<file path="src/rtl/mgt_01_int_divider_pkg.sv">
// Shared definitions for the iterative integer divider: operand width and operation encoding.
package mgt_01_int_divider_pkg;

  localparam int unsigned XLEN = 32;

  typedef enum logic [1:0] {
    DIV  = 2'd0,
    DIVU = 2'd1,
    REM  = 2'd2,
    REMU = 2'd3
  } div_op_e;

endpackage

</file>
<file path="src/rtl/mgt_01_int_divider.sv">
// Radix-2 non-restoring integer divider (DIV/DIVU/REM/REMU), one quotient bit per enabled cycle.
// Divide-by-zero and signed overflow bypass the iteration and report on the next edge.
module mgt_01_int_divider #(
  parameter int unsigned XLEN = mgt_01_int_divider_pkg::XLEN
) (
  input  logic            clk_i,
  input  logic            rst_n_i,
  input  logic            clk_en_i,
  input  logic            start_i,
  input  logic [1:0]      op_i,
  input  logic [XLEN-1:0] dividend_i,
  input  logic [XLEN-1:0] divisor_i,
  input  logic            kill_i,
  output logic [XLEN-1:0] result_o,
  output logic            valid_o,
  output logic            busy_o,
  output logic            div_zero_o
);
  import mgt_01_int_divider_pkg::*;

  localparam int unsigned CntW = $clog2(XLEN);

  typedef enum logic [1:0] {StIdle, StDivide, StRestore, StValid} state_e;

  state_e            state_q, state_d;
  logic [CntW-1:0]   cnt_q, cnt_d;
  logic [XLEN:0]     rem_q, rem_d;
  logic [XLEN-1:0]   quo_q, quo_d;
  logic [XLEN-1:0]   dvs_q, dvs_d;
  logic [XLEN-1:0]   res_q, res_d;
  logic [XLEN-1:0]   result_q, result_d;
  logic              neg_quo_q, neg_quo_d;
  logic              neg_rem_q, neg_rem_d;
  logic              is_rem_q, is_rem_d;
  logic              dz_pend_q, dz_pend_d;
  logic              valid_q, valid_d;
  logic              dz_q, dz_d;

  div_op_e           op;
  logic              op_signed, op_rem, a_neg, b_neg, overflow;
  logic [XLEN-1:0]   abs_a, abs_b;
  logic [XLEN:0]     shifted, step;
  logic [XLEN-1:0]   rem_fix, quo_out, rem_out;

  assign op        = div_op_e'(op_i);
  assign op_signed = (op == DIV) || (op == REM);
  assign op_rem    = (op == REM) || (op == REMU);
  assign a_neg     = op_signed & dividend_i[XLEN-1];
  assign b_neg     = op_signed & divisor_i[XLEN-1];
  assign abs_a     = a_neg ? (~dividend_i + 1'b1) : dividend_i;
  assign abs_b     = b_neg ? (~divisor_i + 1'b1) : divisor_i;
  assign overflow  = op_signed && (dividend_i == {1'b1, {(XLEN-1){1'b0}}}) && (&divisor_i);

  // Partial remainder stays in [-D, D); the dropped top bit of the shift cancels modulo 2^(XLEN+1).
  assign shifted = {rem_q[XLEN-1:0], quo_q[XLEN-1]};
  assign step    = rem_q[XLEN] ? (shifted + {1'b0, dvs_q}) : (shifted - {1'b0, dvs_q});

  assign rem_fix = rem_q[XLEN] ? (rem_q[XLEN-1:0] + dvs_q) : rem_q[XLEN-1:0];
  assign quo_out = neg_quo_q ? (~quo_q + 1'b1) : quo_q;
  assign rem_out = neg_rem_q ? (~rem_fix + 1'b1) : rem_fix;

  always_comb begin
    state_d   = state_q;
    cnt_d     = cnt_q;
    rem_d     = rem_q;
    quo_d     = quo_q;
    dvs_d     = dvs_q;
    res_d     = res_q;
    result_d  = result_q;
    neg_quo_d = neg_quo_q;
    neg_rem_d = neg_rem_q;
    is_rem_d  = is_rem_q;
    dz_pend_d = dz_pend_q;
    valid_d   = valid_q;
    dz_d      = dz_q;
    if (clk_en_i) begin
      valid_d = 1'b0;
      dz_d    = 1'b0;
      if (kill_i) begin
        state_d = StIdle;
      end else begin
        unique case (state_q)
          StIdle: begin
            if (start_i) begin
              is_rem_d = op_rem;
              if (divisor_i == '0) begin
                res_d     = op_rem ? dividend_i : '1;
                dz_pend_d = 1'b1;
                state_d   = StValid;
              end else if (overflow) begin
                res_d     = op_rem ? '0 : {1'b1, {(XLEN-1){1'b0}}};
                dz_pend_d = 1'b0;
                state_d   = StValid;
              end else begin
                rem_d     = '0;
                quo_d     = abs_a;
                dvs_d     = abs_b;
                cnt_d     = '0;
                neg_quo_d = a_neg ^ b_neg;
                neg_rem_d = a_neg;
                dz_pend_d = 1'b0;
                state_d   = StDivide;
              end
            end
          end
          StDivide: begin
            rem_d = step;
            quo_d = {quo_q[XLEN-2:0], ~step[XLEN]};
            cnt_d = cnt_q + 1'b1;
            if (cnt_q == '1) state_d = StRestore;
          end
          StRestore: begin
            res_d   = is_rem_q ? rem_out : quo_out;
            state_d = StValid;
          end
          StValid: begin
            result_d = res_q;
            valid_d  = 1'b1;
            dz_d     = dz_pend_q;
            state_d  = StIdle;
          end
          default: state_d = StIdle;
        endcase
      end
    end
  end

  always_ff @(posedge clk_i or negedge rst_n_i) begin
    if (!rst_n_i) begin
      state_q   <= StIdle;
      cnt_q     <= '0;
      rem_q     <= '0;
      quo_q     <= '0;
      dvs_q     <= '0;
      res_q     <= '0;
      result_q  <= '0;
      neg_quo_q <= 1'b0;
      neg_rem_q <= 1'b0;
      is_rem_q  <= 1'b0;
      dz_pend_q <= 1'b0;
      valid_q   <= 1'b0;
      dz_q      <= 1'b0;
    end else begin
      state_q   <= state_d;
      cnt_q     <= cnt_d;
      rem_q     <= rem_d;
      quo_q     <= quo_d;
      dvs_q     <= dvs_d;
      res_q     <= res_d;
      result_q  <= result_d;
      neg_quo_q <= neg_quo_d;
      neg_rem_q <= neg_rem_d;
      is_rem_q  <= is_rem_d;
      dz_pend_q <= dz_pend_d;
      valid_q   <= valid_d;
      dz_q      <= dz_d;
    end
  end

  assign result_o   = result_q;
  assign valid_o    = valid_q;
  assign busy_o     = (state_q != StIdle);
  assign div_zero_o = dz_q;

endmodule

</file>
<file path="config.mk">
export PLATFORM = ihp-sg13g2
export DESIGN_NAME = mgt_01_int_divider
export DESIGN_NICKNAME = d
export VERILOG_FILES = /design/src/rtl/mgt_01_int_divider_pkg.sv /design/src/rtl/mgt_01_int_divider.sv
export SDC_FILE = /design/constraint.sdc
export NUM_CORES = 1
export LEC_CHECK = 0
export BUFFER_PORTS_ARGS = -buffer_cell sg13g2_buf_1
export CORE_MARGIN = 25
export CORE_UTILIZATION = 30
export DETAILED_ROUTE_END_ITERATION = 12
export PLACE_DENSITY = 0.44
export SLEW_MARGIN = 20
export SYNTH_ARGS = -nofsm -noshare
export SYNTH_HDL_FRONTEND = slang
export SYNTH_SLANG_ARGS = --single-unit
</file>
<file path="constraint.sdc">
create_clock -name clk_i -period 7.5 [get_ports clk_i]
set_clock_uncertainty 0.1 [all_clocks]
set_input_delay 1.125 -clock clk_i [delete_from_list [all_inputs] [get_ports clk_i]]
set_output_delay 1.125 -clock clk_i [all_outputs]
set_load 0.005 [all_outputs]
</file>
<file path="ihp-sg13g2_excerpts/config.mk">
# Some lines of ihp-sg13g2/config.mk
# The design's config.mk overrides what is set with ?=.
export DONT_USE_CELLS += \
sg13g2_lgcp_1 \
sg13g2_sighold \
sg13g2_slgcp_1 \
sg13g2_dfrbp_2
export IO_PLACER_V ?= Metal2
export IO_PLACER_H ?= Metal3
export MIN_ROUTING_LAYER    ?= Metal2
export MAX_ROUTING_LAYER    ?= Metal5
</file>
<file path="ihp-sg13g2_excerpts/tech.lef">
# Some lines of ihp-sg13g2/lef/sg13g2_tech.lef
LAYER Metal1
  TYPE ROUTING ;
  DIRECTION HORIZONTAL ;
  PITCH 0.42 ;
  WIDTH 0.16 ;
END Metal1
LAYER Metal2
  TYPE ROUTING ;
  DIRECTION VERTICAL ;
  PITCH 0.48 ;
  WIDTH 0.20 ;
END Metal2
LAYER Metal3
  TYPE ROUTING ;
  DIRECTION HORIZONTAL ;
  PITCH 0.42 ;
  WIDTH 0.20 ;
END Metal3
LAYER Metal4
  TYPE ROUTING ;
  DIRECTION VERTICAL ;
  PITCH 0.48 ;
  WIDTH 0.20 ;
END Metal4
LAYER Metal5
  TYPE ROUTING ;
  DIRECTION HORIZONTAL ;
  PITCH 0.42 ;
  WIDTH 0.20 ;
END Metal5
# Some lines of ihp-sg13g2/lef/sg13g2_stdcell.lef
SITE CoreSite
  CLASS CORE ;
  SIZE 0.48 BY 3.78 ;
END CoreSite
</file>
<file path="ihp-sg13g2_excerpts/setRC.tcl">
# Some lines of ihp-sg13g2/setRC.tcl
# Resistance in kohm and capacitance in pF, per um of wire. Final timing uses extracted values instead.
set_layer_rc -layer Metal2 -resistance 2.53519E-03 -capacitance 1.69121E-04
set_layer_rc -layer Metal3 -resistance 1.54329E-03 -capacitance 1.82832E-04
set_layer_rc -layer Metal4 -resistance 6.31424E-04 -capacitance 1.66454E-04
set_layer_rc -layer Metal5 -resistance 6.84051E-04 -capacitance 8.57431E-05
set_wire_rc -signal -resistance 2.07259E-03 -capacitance 1.73072E-04
set_wire_rc -clock -resistance 2.48603E-03 -capacitance 1.44812E-04
</file>
<file path="ihp-sg13g2_excerpts/cells.lib">
/* An excerpt, not the whole library; the values are those that the flow read. Cells: for some kinds
   of gate, the type with the most total area after synthesis (run 1). It also covers part of the
   worst setup path after synthesis (run 1). Delay tables are given for some arcs of that path, cut
   to the rows and columns near its slews and loads. The other tables are samples, cut to their
   first index points. Everything else is left out. */
/* ihp-sg13g2/lib/sg13g2_stdcell_typ_1p20V_25C.lib */
library (sg13g2_stdcell_typ_1p20V_25C) {
  delay_model : table_lookup;
  capacitive_load_unit (1,pf);
  leakage_power_unit : "1pW";
  time_unit : "1ns";
  voltage_unit : "1V";
  nom_temperature : 25;
  nom_voltage : 1.2;
  operating_conditions (sg13g2_stdcell_typ_1p20V_25C) {
    process : 1;
    temperature : 25;
    voltage : 1.2;
  }
  lu_table_template (TIMING_DELAY_7x7ds1) {
    variable_1 : input_net_transition;
    variable_2 : total_output_net_capacitance;
  }
  power_lut_template (passive_POWER_7x1ds1) {
    variable_1 : input_transition_time;
  }
  cell (sg13g2_buf_2) {
    area : 9.072;
    pin (X) {
      direction : "output";
      function : "A";
      timing () {
        related_pin : "A";
        timing_sense : positive_unate;
        timing_type : combinational;
        cell_fall (TIMING_DELAY_7x7ds1) {
          index_1 ("0.0186, 0.0966");
          index_2 ("0.001, 0.0468");
          values ( \
            "0.0610477, 0.122568", \
            "0.0973287, 0.160149" \
          );
        }
      }
    }
    pin (A) {
      direction : "input";
      capacitance : 0.00261926;
      rise_capacitance : 0.002663;
      fall_capacitance : 0.00257552;
    }
  }
  cell (sg13g2_dfrbpq_1) {
    area : 48.9888;
    cell_leakage_power : 510.516;
    pin (Q) {
      direction : "output";
      function : "IQ";
    }
    pin (CLK) {
      direction : "input";
      capacitance : 0.00276968;
      rise_capacitance : 0.00296935;
      fall_capacitance : 0.00253673;
      internal_power () {
        rise_power (passive_POWER_7x1ds1) {
          index_1 ("0.0186, 0.0966, 0.174");
          values ( \
            "0.0110468, 0.0106605, 0.0106869" \
          );
        }
      }
    }
    pin (D) {
      direction : "input";
      capacitance : 0.00141962;
      rise_capacitance : 0.00140953;
      fall_capacitance : 0.00142972;
    }
    pin (RESET_B) {
      direction : "input";
      capacitance : 0.00508666;
      rise_capacitance : 0.00509659;
      fall_capacitance : 0.00507838;
    }
    ff (IQ,IQN) {
      clear : "RESET_B'";
      clocked_on : "CLK";
      next_state : "D";
    }
  }
  cell (sg13g2_nand2_1) {
    area : 7.2576;
    pin (Y) {
      direction : "output";
      function : "!(A*B)";
      timing () {
        related_pin : "B";
        timing_sense : negative_unate;
        timing_type : combinational;
        cell_fall (TIMING_DELAY_7x7ds1) {
          index_1 ("0.0186, 0.0966");
          index_2 ("0.001, 0.0234, 0.039");
          values ( \
            "0.0350609, 0.128175, 0.191859", \
            "0.0596944, 0.16506, 0.229528" \
          );
        }
      }
    }
    pin (A) {
      direction : "input";
      capacitance : 0.00288593;
      rise_capacitance : 0.00292764;
      fall_capacitance : 0.00284422;
    }
    pin (B) {
      direction : "input";
      capacitance : 0.00297812;
      rise_capacitance : 0.00309603;
      fall_capacitance : 0.0028602;
    }
  }
  cell (sg13g2_nor4_2) {
    area : 21.7728;
    pin (Y) {
      direction : "output";
      function : "!(A+B+C+D)";
      timing () {
        related_pin : "D";
        timing_sense : negative_unate;
        timing_type : combinational;
        cell_rise (TIMING_DELAY_7x7ds1) {
          index_1 ("0.0186, 0.0966");
          index_2 ("0.001, 0.0468");
          values ( \
            "0.0622659, 0.339914", \
            "0.0865372, 0.365531" \
          );
        }
      }
    }
    pin (A) {
      direction : "input";
      capacitance : 0.00575888;
      rise_capacitance : 0.00569235;
      fall_capacitance : 0.0058254;
    }
    pin (B) {
      direction : "input";
      capacitance : 0.00571716;
      rise_capacitance : 0.00569981;
      fall_capacitance : 0.0057345;
    }
    pin (C) {
      direction : "input";
      capacitance : 0.00567206;
      rise_capacitance : 0.00570015;
      fall_capacitance : 0.00564397;
    }
    pin (D) {
      direction : "input";
      capacitance : 0.00553397;
      rise_capacitance : 0.00571868;
      fall_capacitance : 0.00534926;
    }
  }
  cell (sg13g2_o21ai_1) {
    area : 9.072;
    cell_leakage_power : 126.64;
    pin (Y) {
      direction : "output";
      function : "!((A1+A2)*B1)";
    }
    pin (A1) {
      direction : "input";
      capacitance : 0.00337155;
      rise_capacitance : 0.00346418;
      fall_capacitance : 0.00327892;
    }
    pin (A2) {
      direction : "input";
      capacitance : 0.0033406;
      rise_capacitance : 0.00352754;
      fall_capacitance : 0.00315366;
    }
    pin (B1) {
      direction : "input";
      capacitance : 0.00320963;
      rise_capacitance : 0.00329962;
      fall_capacitance : 0.00311964;
    }
  }
  cell (sg13g2_or4_1) {
    area : 14.5152;
    pin (X) {
      direction : "output";
      function : "(A+B+C+D)";
      timing () {
        related_pin : "C";
        timing_sense : positive_unate;
        timing_type : combinational;
        cell_fall (TIMING_DELAY_7x7ds1) {
          index_1 ("0.0186, 0.0966, 0.174");
          index_2 ("0.001, 0.0234");
          values ( \
            "0.166238, 0.252877", \
            "0.191865, 0.279143", \
            "0.213231, 0.301363" \
          );
        }
      }
    }
    pin (A) {
      direction : "input";
      capacitance : 0.00258785;
      rise_capacitance : 0.00260102;
      fall_capacitance : 0.00257468;
    }
    pin (B) {
      direction : "input";
      capacitance : 0.00249715;
      rise_capacitance : 0.00253225;
      fall_capacitance : 0.00246206;
    }
    pin (C) {
      direction : "input";
      capacitance : 0.00246439;
      rise_capacitance : 0.00251537;
      fall_capacitance : 0.00241342;
    }
    pin (D) {
      direction : "input";
      capacitance : 0.00238229;
      rise_capacitance : 0.00248657;
      fall_capacitance : 0.00227801;
    }
  }
  cell (sg13g2_xnor2_1) {
    area : 14.5152;
    cell_leakage_power : 194.767;
    pin (Y) {
      direction : "output";
      function : "!(A^B)";
    }
    pin (A) {
      direction : "input";
      capacitance : 0.00562179;
      rise_capacitance : 0.00565498;
      fall_capacitance : 0.0055886;
    }
    pin (B) {
      direction : "input";
      capacitance : 0.00508831;
      rise_capacitance : 0.00510961;
      fall_capacitance : 0.00506701;
    }
  }
}
</file>
---- The excerpt's cells in the synthesized netlist (run 1) ----
cells by type
  cell                           count  area of all instances (µm²)
  dfrbpq_1                       174    8524.1
  xnor2_1                        176    2554.7
  o21ai_1                        229    2077.5
  nand2_1                        253    1836.2
  buf_2                          47     426.4
  nor4_2                         17     370.1
  or4_1                          12     174.2
  types not in the excerpt (31)  1290   12750.3
  all cells                      2198   28713.4

---- Worst setup path after synthesis (run 1), arc by arc ----
OpenSTA, ideal clock, no wires.
start of the path
  kind .................................... input-to-reg
  arrival at the input port ............... 1.1250 ns
arc by arc
  cell              pins     edge in and out  input transition (ns)  fanout  load (pF)  cell delay (ns)
  or4_1             A to X   fall to fall     0.0000                 1       0.0022     0.1849
  buf_1             A to X   fall to fall     0.0396                 3       0.0084     0.0800
  nor4_1            D to Y   fall to rise     0.0366                 2       0.0061     0.1388
  nand2b_1          B to Y   rise to fall     0.1650                 4       0.0111     0.1286
  or4_1             D to X   fall to fall     0.0916                 1       0.0026     0.1710
  buf_2             A to X   fall to fall     0.0408                 4       0.0111     0.0851
  or4_1             D to X   fall to fall     0.0311                 1       0.0026     0.1510
  buf_2             A to X   fall to fall     0.0408                 4       0.0106     0.0843
  or4_1             C to X   fall to fall     0.0303                 3       0.0104     0.2066
  nor4_2            D to Y   fall to rise     0.0657                 3       0.0117     0.1422
  nand2b_2          B to Y   rise to fall     0.1621                 4       0.0111     0.0899
  or4_1             D to X   fall to fall     0.0686                 1       0.0022     0.1621
  [... 2 more ...]  --       --               --                     --      --         --
  nand2b_1          B to Y   rise to fall     0.0785                 2       0.0051     0.0748
  or2_1             B to X   fall to fall     0.0497                 1       0.0022     0.1023
  buf_1             A to X   fall to fall     0.0264                 3       0.0114     0.0817
  nor3_2            C to Y   fall to rise     0.0449                 2       0.0097     0.0939
  a21oi_2           A2 to Y  rise to fall     0.0998                 3       0.0110     0.0928
  a21oi_1           A2 to Y  fall to rise     0.0744                 1       0.0025     0.0842
  or3_1             C to X   rise to rise     0.0584                 1       0.0087     0.0978
  buf_8             A to X   rise to rise     0.0480                 6       0.0388     0.0850
  buf_16            A to X   rise to rise     0.0338                 10      0.0692     0.0769
  buf_8             A to X   rise to rise     0.0316                 10      0.0310     0.0740
  nand2_1           B to Y   rise to fall     0.0294                 1       0.0031     0.0474
  o21ai_1           B1 to Y  fall to rise     0.0463                 1       0.0014     0.0362
at the end point
  arrival ................................. 3.8615 ns
  required time ........................... 7.2725 ns
  path slack .............................. 3.4110 ns

==> results.json, run 1 <==
{
  "outcome": "finished with violations",
  "violations": "max-fanout violations",
  "crit_path_start": "divisor_i[0]",
  "setup_tns_ns": 0,
  "p_total_uw": 6420,
  "drc": 0,
  "netlist_area_mm2": 0.0287,
  "yosysWarnings": 1,
  "synth_area_per_cell_um2": 13.1,
  "hold_viol": 0,
  "num_antenna_cells": 0,
  "synth-seq-cells": 174,
  "synth-xor-area-share_pct": 12.4,
  "r2r-start": "dvs_q[0]$_DFFE_PN0P_",
  "worstMarginPinSlew_ns": 0.843,
  "tap_cells": 0,
  "fanout_violations": 1,
  "path_class": "in2reg",
  "grt_setup_unrepaired": "false",
  "die_x_um": 359,
  "first_iter_violations": 669,
  "slew_violations": 0,
  "antenna_left": 0,
  "synth_compound_area_share_pct": 18.2,
  "period_share_pct": 69.4,
  "dieHeight_um": 359,
  "final_nets": 2333,
  "netlist_instances": 2198,
  "grt_pass1_wl_mm": 101,
  "max_freq_mhz": 192,
  "period_needed_ns": 5.20,
  "maxSlewHeadroom_pct": 66.4,
  "critical_path.max_fanout": 8,
  "hold_start": "res_q[1]$_DFFE_PN0P_",
  "die-area_mm2": 0.129,
  "grt_max_degree": 17,
  "antenna_found_initial": 0,
  "required_ns": 7.57,
  "cts_tree": "done",
  "rr_worst_depth": 19,
  "ys_types": 38,
  "synthMuxAreaShare_pct": 3.10,
  "cp_data_arrival_time_ns": 5.27,
  "cts_buffer_depth": 3,
  "drv_cap": 0,
  "core.rowCount": 81,
  "ys.flop_type": "dfrbpq_1",
  "clock-root-buffer": "buf_16",
  "post_cts_resized": 0,
  "leakagePower_uw": 4.12,
  "yosysMostFrequentCell": "nand2_1",
  "start_util_pct": 30.4,
  "ys_seq_area_share_pct": 29.7,
  "drive_gt1_share_pct": 4.00,
  "grt_pass1_vias": 14600,
  "htreeDepth": 5,
  "vias": 14300,
  "clk_latency_ns": 0.30,
  "finalInstanceArea_mm2": 0.0305,
  "postRouteWirelength_mm": 66.5,
  "dr_wl_metal4_um": 578,
  "yosys.area.top_type_share_pct": 29.7,
  "grt_remaining_overflow": 0,
  "top_layer": "Metal4",
  "cts.hold.buffers_added": 0,
  "port_buffers": 105,
  "cts_setup_buffers": 0,
  "drt-pass1-iter-count": 4,
  "min_path_cells": 2,
  "cts_buffers": 49,
  "cts.clk_slew.worst_paths_ns": 0.02,
  "dp_hpwl_mm": 54.8,
  "place_congestion": 0.514,
  "synth.area.top_cells": "dfrbpq_1, xnor2_1, o21ai_1",
  "synth_comb_area_leader": "simple AND/OR/NAND/NOR gates",
  "synthSimpleGateAreaFrac_pct": 25.8,
  "dr_wl_metal3_mm": 34.5,
  "startpoint_type": "primary input",
  "p_per_area_mw_per_mm2": 211,
  "ir_drop_mv": 4.44,
  "core_region_area_mm2": 0.0945,
  "drt-vias-per-instance": 6.27,
  "yosysTopAreaCell": "dfrbpq_1",
  "grt_util_all_layers_pct": 6.69,
  "timing.hold.ws_ns": 0.181,
  "area_growth_pct": 6.14,
  "io_pins": 106,
  "yosys-top-cells-count": "nand2_1, o21ai_1, nor2_1, a21oi_1, buf_1",
  "wl_per_cell_um": 29.2,
  "wl_metal2_mm": 31.4,
  "finalSetupViolCount": 0,
  "dpl_cell_area_mm2": 0.0282,
  "min_path_type": "reg2reg",
  "cp-end-kind": "flop",
  "syn-num-nets": 2269,
  "cts.sinks": 174
}
## cells by family (layout without fill, tap and decap cells)
| group | after synthesis | count (layout) |
|---|---|---|
| buffers and inverters | 362 | 438 |
| muxes | 49 | 49 |
| AOI/OAI and AO/OA | 530 | 530 |
| and+or+nand+nor | 838 | 838 |
| xor gates and xnor gates | 245 | 245 |
| DFF | 174 | 174 |
## registers in the layout, indices dropped and copies added (netlist names), 2 cells and up
name / flops
cnt_q: 5
dvs_q: 32
quo_q: 32
rem_q: 33
res_q: 32
result_o: 32
state_q: 2
## area by class of cell
class | count | area, um^2
Timing Repair Buffer | 286 | 2080
Fill cell | 6398 | 64000
Inverter | 89 | 488
Clock inverter | 14 | 76.2
Sequential cell | 174 | 8520
Multi-Input combinational cell | 1662 | 17100
Clock buffer | 49 | 2220
## through the flow
step	setup slack [ns]	std cells	utilization [%]
6_report	2.30	2274	32.3
3_5_place_dp	2.02	2211	29.8
2_1_floorplan	3.41	2198	-
4_1_cts	2.34	2274	32.3
5_1_grt	1.87	2274	32.3
3_3_place_gp	2.19	2211	29.8
## routing by layer
layer / vias to the layer above / track usage (%)
Metal1: 7605 / -
Metal2: 6528 / 14.3
Metal3: 121 / 12.6
Metal4: 0 / 0.0164
Metal5: - / 0
## cells in the final DEF (no fill, tap or decap)
cell | synthesis | layout
a21o_1 | 46 | 46
a21oi_1 | 184 | 184
a21oi_2 | 7 | 7
a221oi_1 | 29 | 29
a22oi_1 | 35 | 35
and2_1 | 30 | 30
and3_1 | 13 | 13
and4_1 | 5 | 5
buf_1 | 182 | 286
buf_16 | 2 | 49
dfrbpq_1 | 174 | 174
inv_1 | 87 | 101
inv_2 | 2 | 2
mux2_1 | 49 | 49
nand2_1 | 253 | 253
nand2b_1 | 49 | 49
nand2b_2 | 3 | 3
nand3_1 | 55 | 55
nand3b_1 | 8 | 8
nand4_1 | 39 | 39
nor2_1 | 205 | 205
nor2_2 | 4 | 4
nor2b_1 | 23 | 23
nor2b_2 | 1 | 1
nor3_1 | 49 | 49
nor3_2 | 7 | 7
nor4_1 | 18 | 18
nor4_2 | 17 | 17
o21ai_1 | 229 | 229
or2_1 | 27 | 27
or3_1 | 19 | 19
or3_2 | 1 | 1
or4_1 | 12 | 12
xnor2_1 | 176 | 176
xor2_1 | 69 | 69
## worst max-delay path: stages
cell      delay, ns
buf_1          0.11
nor4_2         0.18
nor2b_2        0.18
nand4_1        0.21
or3_1          0.19
nor4_2         0.18
nand4_1        0.25
nor4_2         0.18
nand4_1        0.23
nor4_2         0.17
nand2b_2       0.10
nor3_2         0.10
nand2b_2       0.10
nor4_2         0.41
a21oi_2        0.12
a21oi_1        0.11
or3_1          0.18
buf_1          0.19
buf_1          0.21
buf_1          0.16
buf_1          0.17
buf_1          0.21
and2_1         0.13
a21o_1         0.06
## power breakdown
| group | internal (uW) | switching, uW | total (uW) |
|---|---|---|---|
| sequential | 1810 | 287 | 2090 |
| clock | 952 | 373 | 1330 |
| combinational | 1190 | 1810 | 3000 |
| total | 3940 | 2470 | 6420 |
## path summary, 6_finish.rpt
| path | end | slack [ns] |
|---|---|---|
| max | rem_q[17]$_DFFE_PN0P_ | 2.30 |
| min | res_q[1]$_DFFE_PN0P_ | 0.18 |
| max reg2reg | res_q[29]$_DFFE_PN0P_ | 3.22 |
| min reg2reg | res_q[1]$_DFFE_PN0P_ | 0.18 |
| max in group asynchronous | res_q[10]$_DFFE_PN0P_ | 4.90 |
| min in group asynchronous | rem_q[23]$_DFFE_PN0P_ | 1.20 |
(Power assumes the default switching activity.)
==> run 2: changes to the inputs <==
==> constraint.sdc (replaced) <==
create_clock -name clk_i -period 4.8 [get_ports clk_i]
set_clock_uncertainty 0.1 [all_clocks]
set_input_delay 0.72 -clock clk_i [delete_from_list [all_inputs] [get_ports clk_i]]
set_output_delay 0.72 -clock clk_i [all_outputs]
set_load 0.005 [all_outputs]
==> run 2 against run 1 <==
- the run still ends with max-fanout violations unresolved
- sequential power rose by 56%
- critical path type is now reg2reg
- hold slack is essentially flat
- cell area grew 0.33%
- sequential cell count did not move
- worst setup slack got worse by 1.7 ns
- die area unchanged
- critical path depth is 4 lower
- via count rose by 0.15%
- utilization grew 0.11 points
- clock power is 57% higher
==> results.json, run 2 (same netlist as run 1, synthesis figures left out) <==
{
  "drv_cap": 0,
  "finalSetupViolCount": 0,
  "vias": 14300,
  "clk_latency_ns": 0.32,
  "ir_drop_mv": 14.9,
  "dp_hpwl_mm": 55.1,
  "cts_tree": "done",
  "core.rowCount": 81,
  "area_growth_pct": 6.50,
  "first_iter_violations": 586,
  "max_freq_mhz": 239,
  "drc": 0,
  "grt_pass1_vias": 14900,
  "dieHeight_um": 359,
  "dr_wl_metal3_mm": 34.7,
  "slew_violations": 0,
  "tap_cells": 0,
  "reg2reg_slack_ns": 0.61,
  "hold_viol": 0,
  "die_x_um": 359,
  "dpl_cell_area_mm2": 0.0283,
  "drt-vias-per-instance": 6.25,
  "leakagePower_uw": 4.12,
  "wl_metal2_mm": 31.6,
  "place_congestion": 0.513,
  "grt_setup_unrepaired": "false",
  "antenna_found_initial": 1,
  "p_total_uw": 10000,
  "dr_wl_metal4_um": 644,
  "maxSlewHeadroom_pct": 63.4,
  "cp-end-kind": "flop",
  "multi_input_area_mm2": 0.0171,
  "rr_worst_depth": 20,
  "htreeDepth": 5,
  "largest_reg_flops": 33,
  "cts.hold.buffers_added": 0,
  "fanout_violations": 1,
  "core_region_area_mm2": 0.0945,
  "cts.clk_slew.worst_paths_ns": 0.02,
  "finalInstanceArea_mm2": 0.0306,
  "grt_max_degree": 17,
  "num_antenna_cells": 0,
  "violations": "max-fanout violations",
  "wl_per_cell_um": 29.3,
  "grt_pass1_wl_mm": 102,
  "cts_setup_buffers": 0,
  "drive_gt1_share_pct": 4.38,
  "grt_remaining_overflow": 0,
  "crit_path_start": "dvs_q[1]$_DFFE_PN0P_",
  "cts_buffers": 49,
  "cp_data_arrival_time_ns": 4.27,
  "startpoint_type": "flop",
  "io_pins": 106,
  "worstMarginPinSlew_ns": 0.917,
  "final_common_cell": "buf_1",
  "p_per_area_mw_per_mm2": 328,
  "r2r-end": "quo_q[0]$_DFFE_PN0P_",
  "die-area_mm2": 0.129,
  "r2r-start": "dvs_q[1]$_DFFE_PN0P_",
  "antenna_left": 0,
  "start_util_pct": 30.4,
  "critical_path.max_fanout": 7,
  "crit_end": "quo_q[0]$_DFFE_PN0P_",
  "required_ns": 4.88,
  "top_register": "rem_q",
  "seqCellArea_mm2": 0.00852,
  "mostFrequentLayoutCells": "buf_1, nand2_1, o21ai_1",
  "post_cts_resized": 0,
  "port_buffers": 105,
  "drt-pass1-iter-count": 4,
  "period_share_pct": 87.3,
  "final_nets": 2344,
  "postRouteWirelength_mm": 66.9,
  "grt_util_all_layers_pct": 6.72,
  "outcome": "finished with violations",
  "path_class": "reg2reg",
  "cts_buffer_depth": 3,
  "setup_tns_ns": 0,
  "cts.sinks": 174,
  "n_fill_cell": 6387,
  "clock-root-buffer": "buf_16",
  "min_path_type": "reg2reg",
  "period_needed_ns": 4.19
}
[run 2: area by class of cell]
cell class,instances,share of cell area [%]
multi-input combinational,1662,55.9
clock inverter,14,0.249
clock buffer,49,7.27
sequential,174,27.9
inverter,89,1.60
timing repair buffer,297,7.12
[run 2: worst min path at each step]
stage          cells past startpoint                  start                    end  slack, ns
4_1_cts                            2   res_q[1]$_DFFE_PN0P_   res_q[1]$_DFFE_PN0P_       0.18
5_1_grt                            2   quo_q[2]$_DFFE_PN0P_   quo_q[3]$_DFFE_PN0P_       0.17
3_3_place_gp                       2   res_q[1]$_DFFE_PN0P_   res_q[1]$_DFFE_PN0P_       0.18
2_1_floorplan                      2  res_q[30]$_DFFE_PN0P_  res_q[30]$_DFFE_PN0P_       0.16
6_report                           2   res_q[1]$_DFFE_PN0P_   res_q[1]$_DFFE_PN0P_       0.18
3_5_place_dp                       2   res_q[1]$_DFFE_PN0P_   res_q[1]$_DFFE_PN0P_       0.18
[run 2: power by group]
| part | total [uW] | switching [uW] | internal, uW |
|---|---|---|---|
| registers | 3270 | 447 | 2820 |
| clock network | 2090 | 595 | 1490 |
| logic | 4680 | 2820 | 1860 |
[run 2: worst max-delay path, cell delays in order, from the launching register on]
cell	delay (ns)
dfrbpq_1	0.26
buf_1	0.14
nor4_2	0.27
and4_1	0.38
buf_1	0.21
nand3_1	0.15
a221oi_1	0.33
and2_1	0.16
a221oi_1	0.04
o21ai_1	0.20
nand4_1	0.29
nand4_1	0.11
nand4_1	0.20
a21oi_1	0.24
a221oi_1	0.16
nor2_2	0.14
a21o_1	0.17
a221oi_1	0.11
nor3_2	0.15
mux2_1	0.22
nand2_1	0.04
[run 2: stage by stage]
step	util, %	setup slack [ns]	hold WS [ns]	cells
floorplan	-	1.12	0.162	2198
global placement	29.9	0.400	0.178	2222
detailed placement	29.9	0.289	0.179	2222
CTS	32.4	0.547	0.185	2285
global route	32.4	0.164	0.173	2285
finish	32.4	0.610	0.181	2285
[run 2: per-layer routing]
layer	part of all wire (%)	global-route usage (%)	vias up
Metal4	0.96	0	0
Metal5	0	0	-
Metal2	47	14.4	6492
Metal3	52	12.6	150
Metal1	-	-	7633
==> run 3: changes to the inputs <==
--- a/config.mk
+++ b/config.mk
@@ -8,6 +8,7 @@
 export BUFFER_PORTS_ARGS = -buffer_cell sg13g2_buf_1
 export CORE_MARGIN = 25
 export CORE_UTILIZATION = 30
+export CTS_BUF_LIST = sg13g2_buf_4
 export DETAILED_ROUTE_END_ITERATION = 12
 export PLACE_DENSITY = 0.44
 export SLEW_MARGIN = 20
==> run 3 against run 2 <==
- the run still ends with max-fanout violations unresolved
- utilization down 1.6 points
- hold slack better by 0.011 ns
- combinational power about the same
- clock power down 62%
- register-to-register slack about the same
- count of clock-buffer cells in the layout unchanged
- critical path type unchanged
- critical endpoint unchanged
- largest cell class unchanged
- largest power group unchanged
- highest routed layer is now Metal5
==> results.json, run 3 (same netlist as run 1, synthesis figures left out) <==
{
  "clk_latency_ns": 0.43,
  "cts_setup_buffers": 0,
  "slowest_delay_ns": 0.38,
  "finalInstanceArea_mm2": 0.0291,
  "final_util_pct": 30.8,
  "grt_util_all_layers_pct": 6.70,
  "grt_max_degree": 17,
  "cts_tree": "done",
  "io_pins": 106,
  "cts.clk_slew.worst_paths_ns": 0.05,
  "combPwrFrac_pct": 53.7,
  "mostFrequentLayoutCells": "buf_1, nand2_1, o21ai_1",
  "cts_buffers": 49,
  "antenna_found_initial": 1,
  "grt_setup_unrepaired": "false",
  "slew_violations": 0,
  "top_register": "rem_q",
  "place_congestion": 0.513,
  "startpoint_type": "flop",
  "core_region_area_mm2": 0.0945,
  "clock-root-buffer": "buf_4",
  "required_ns": 5.02,
  "p_total_uw": 8720,
  "leakagePower_uw": 4.16,
  "outcome": "finished with violations",
  "drv_cap": 0,
  "finalSetupViolCount": 0,
  "post_cts_resized": 0,
  "final_common_cell": "buf_1",
  "antenna_left": 0,
  "p_per_area_mw_per_mm2": 300,
  "min_path_type": "reg2reg",
  "worstMarginPinSlew_ns": 0.865,
  "htreeDepth": 5,
  "max_freq_mhz": 239,
  "dieHeight_um": 359,
  "violations": "max-fanout violations",
  "instances_no_fill": 2285,
  "period_needed_ns": 4.19,
  "vias": 14300,
  "area_growth_pct": 1.23,
  "period_share_pct": 87.3,
  "cp_data_arrival_time_ns": 4.41,
  "dp_hpwl_mm": 55.1,
  "crit_slowest_cell": "and4_1",
  "cts.sinks": 174,
  "path_class": "reg2reg",
  "cts.hold.buffers_added": 0,
  "grt_pass1_wl_mm": 102,
  "path_common_cell": "a221oi_1",
  "die_x_um": 359,
  "p_sw_uw": 3660,
  "tap_cells": 0,
  "drt-pass1-iter-count": 4,
  "ir_drop_mv": 14.8,
  "pwr-share-seq_pct": 37.3,
  "die-area_mm2": 0.129,
  "wl_per_cell_um": 29.2,
  "drive_gt1_share_pct": 4.38,
  "p_int_uw": 5050,
  "crit_chain": "buf_1 -> nor4_2 -> and4_1 -> buf_1 -> nand3_1 -> a221oi_1 -> and2_1 -> a221oi_1 -> o21ai_1 -> nand4_1 -> nand4_1 -> nand4_1 -> a21oi_1 -> a221oi_1 -> nor2_2 -> a21o_1 -> a221oi_1 -> nor3_2 -> mux2_1 -> nand2_1",
  "largest_reg_flops": 33,
  "first_iter_violations": 579,
  "drt-vias-per-instance": 6.24,
  "hold_viol": 0,
  "dpl_cell_area_mm2": 0.0283,
  "critical_path.max_fanout": 7,
  "grt_pass1_vias": 14900,
  "start_util_pct": 30.4,
  "port_buffers": 105,
  "grt_remaining_overflow": 0,
  "drc": 0,
  "num_antenna_cells": 0,
  "fanout_violations": 1,
  "clockPowerShare_pct": 9.0,
  "p_sw_share_pct": 42.0,
  "postRouteWirelength_mm": 66.7,
  "cp-end-kind": "flop",
  "core.rowCount": 81,
  "cts_buffer_depth": 3,
  "setup_tns_ns": 0,
  "maxSlewHeadroom_pct": 65.5,
  "dp_cells": 2222,
  "n_fill_cell": 6514,
  "final_nets": 2344
}
## run 3: final timing paths
check                                     start               endpoint  slack [ns]  depth (start not counted)
max in group asynchronous               rst_n_i  quo_q[10]$_DFFE_PN0P_        2.99                          5
max reg2reg                dvs_q[1]$_DFFE_PN0P_   quo_q[0]$_DFFE_PN0P_        0.61                         20
max                        dvs_q[1]$_DFFE_PN0P_   quo_q[0]$_DFFE_PN0P_        0.61                         20
min in group asynchronous               rst_n_i  quo_q[30]$_DFFE_PN0P_        0.79                          2
min reg2reg                res_q[2]$_DFFE_PN0P_   res_q[2]$_DFFE_PN0P_        0.19                          2
min                        res_q[2]$_DFFE_PN0P_   res_q[2]$_DFFE_PN0P_        0.19                          2
## run 3: area by class of cell
type	count	area, um^2	share of cell area, %
Multi-Input combinational cell	1662	17100	58.8
Sequential cell	174	8520	29.3
Timing Repair Buffer	297	2180	7.49
Clock buffer	49	711	2.45
Inverter	89	488	1.68
Clock inverter	14	76.2	0.262
## run 3: critical path, delay by kind of cell, from the launching register on
family / cells / cell delay, ns
multiplexers: 1 / 0.22
buffers and inverters: 2 / 0.35
AND/OR/NAND/NOR: 10 / 1.91
AO/OA/AOI/OAI: 7 / 1.25
flip-flops: 1 / 0.25
## run 3: per-layer routing
metal	routed length, um	GRT usage [%]	vias up	part of all wire [%]
Metal5	9	0	-	0.013
Metal4	820	0.0393	2	1.2
Metal3	34700	12.6	146	52
Metal2	31200	14.3	6478	47
Metal1	-	-	7628	-
## run 3: metrics by stage
stage          setup slack (ns)  hold WS (ns)
3_5_place_dp              0.289         0.179
5_1_grt                   0.147         0.197
3_3_place_gp              0.400         0.178
6_report                  0.610         0.192
2_1_floorplan              1.12         0.162
4_1_cts                   0.527         0.190
## run 3: power groups by stage
stage | clock, uW | combinational, uW | sequential [uW]
finish | 784 | 4680 | 3260
global route | 877 | 5280 | 3330
CTS | 808 | 4730 | 3260
detailed placement | 0 | 4700 | 3290
global placement | 0 | 4670 | 3290
floorplan | 0 | 4030 | 2940
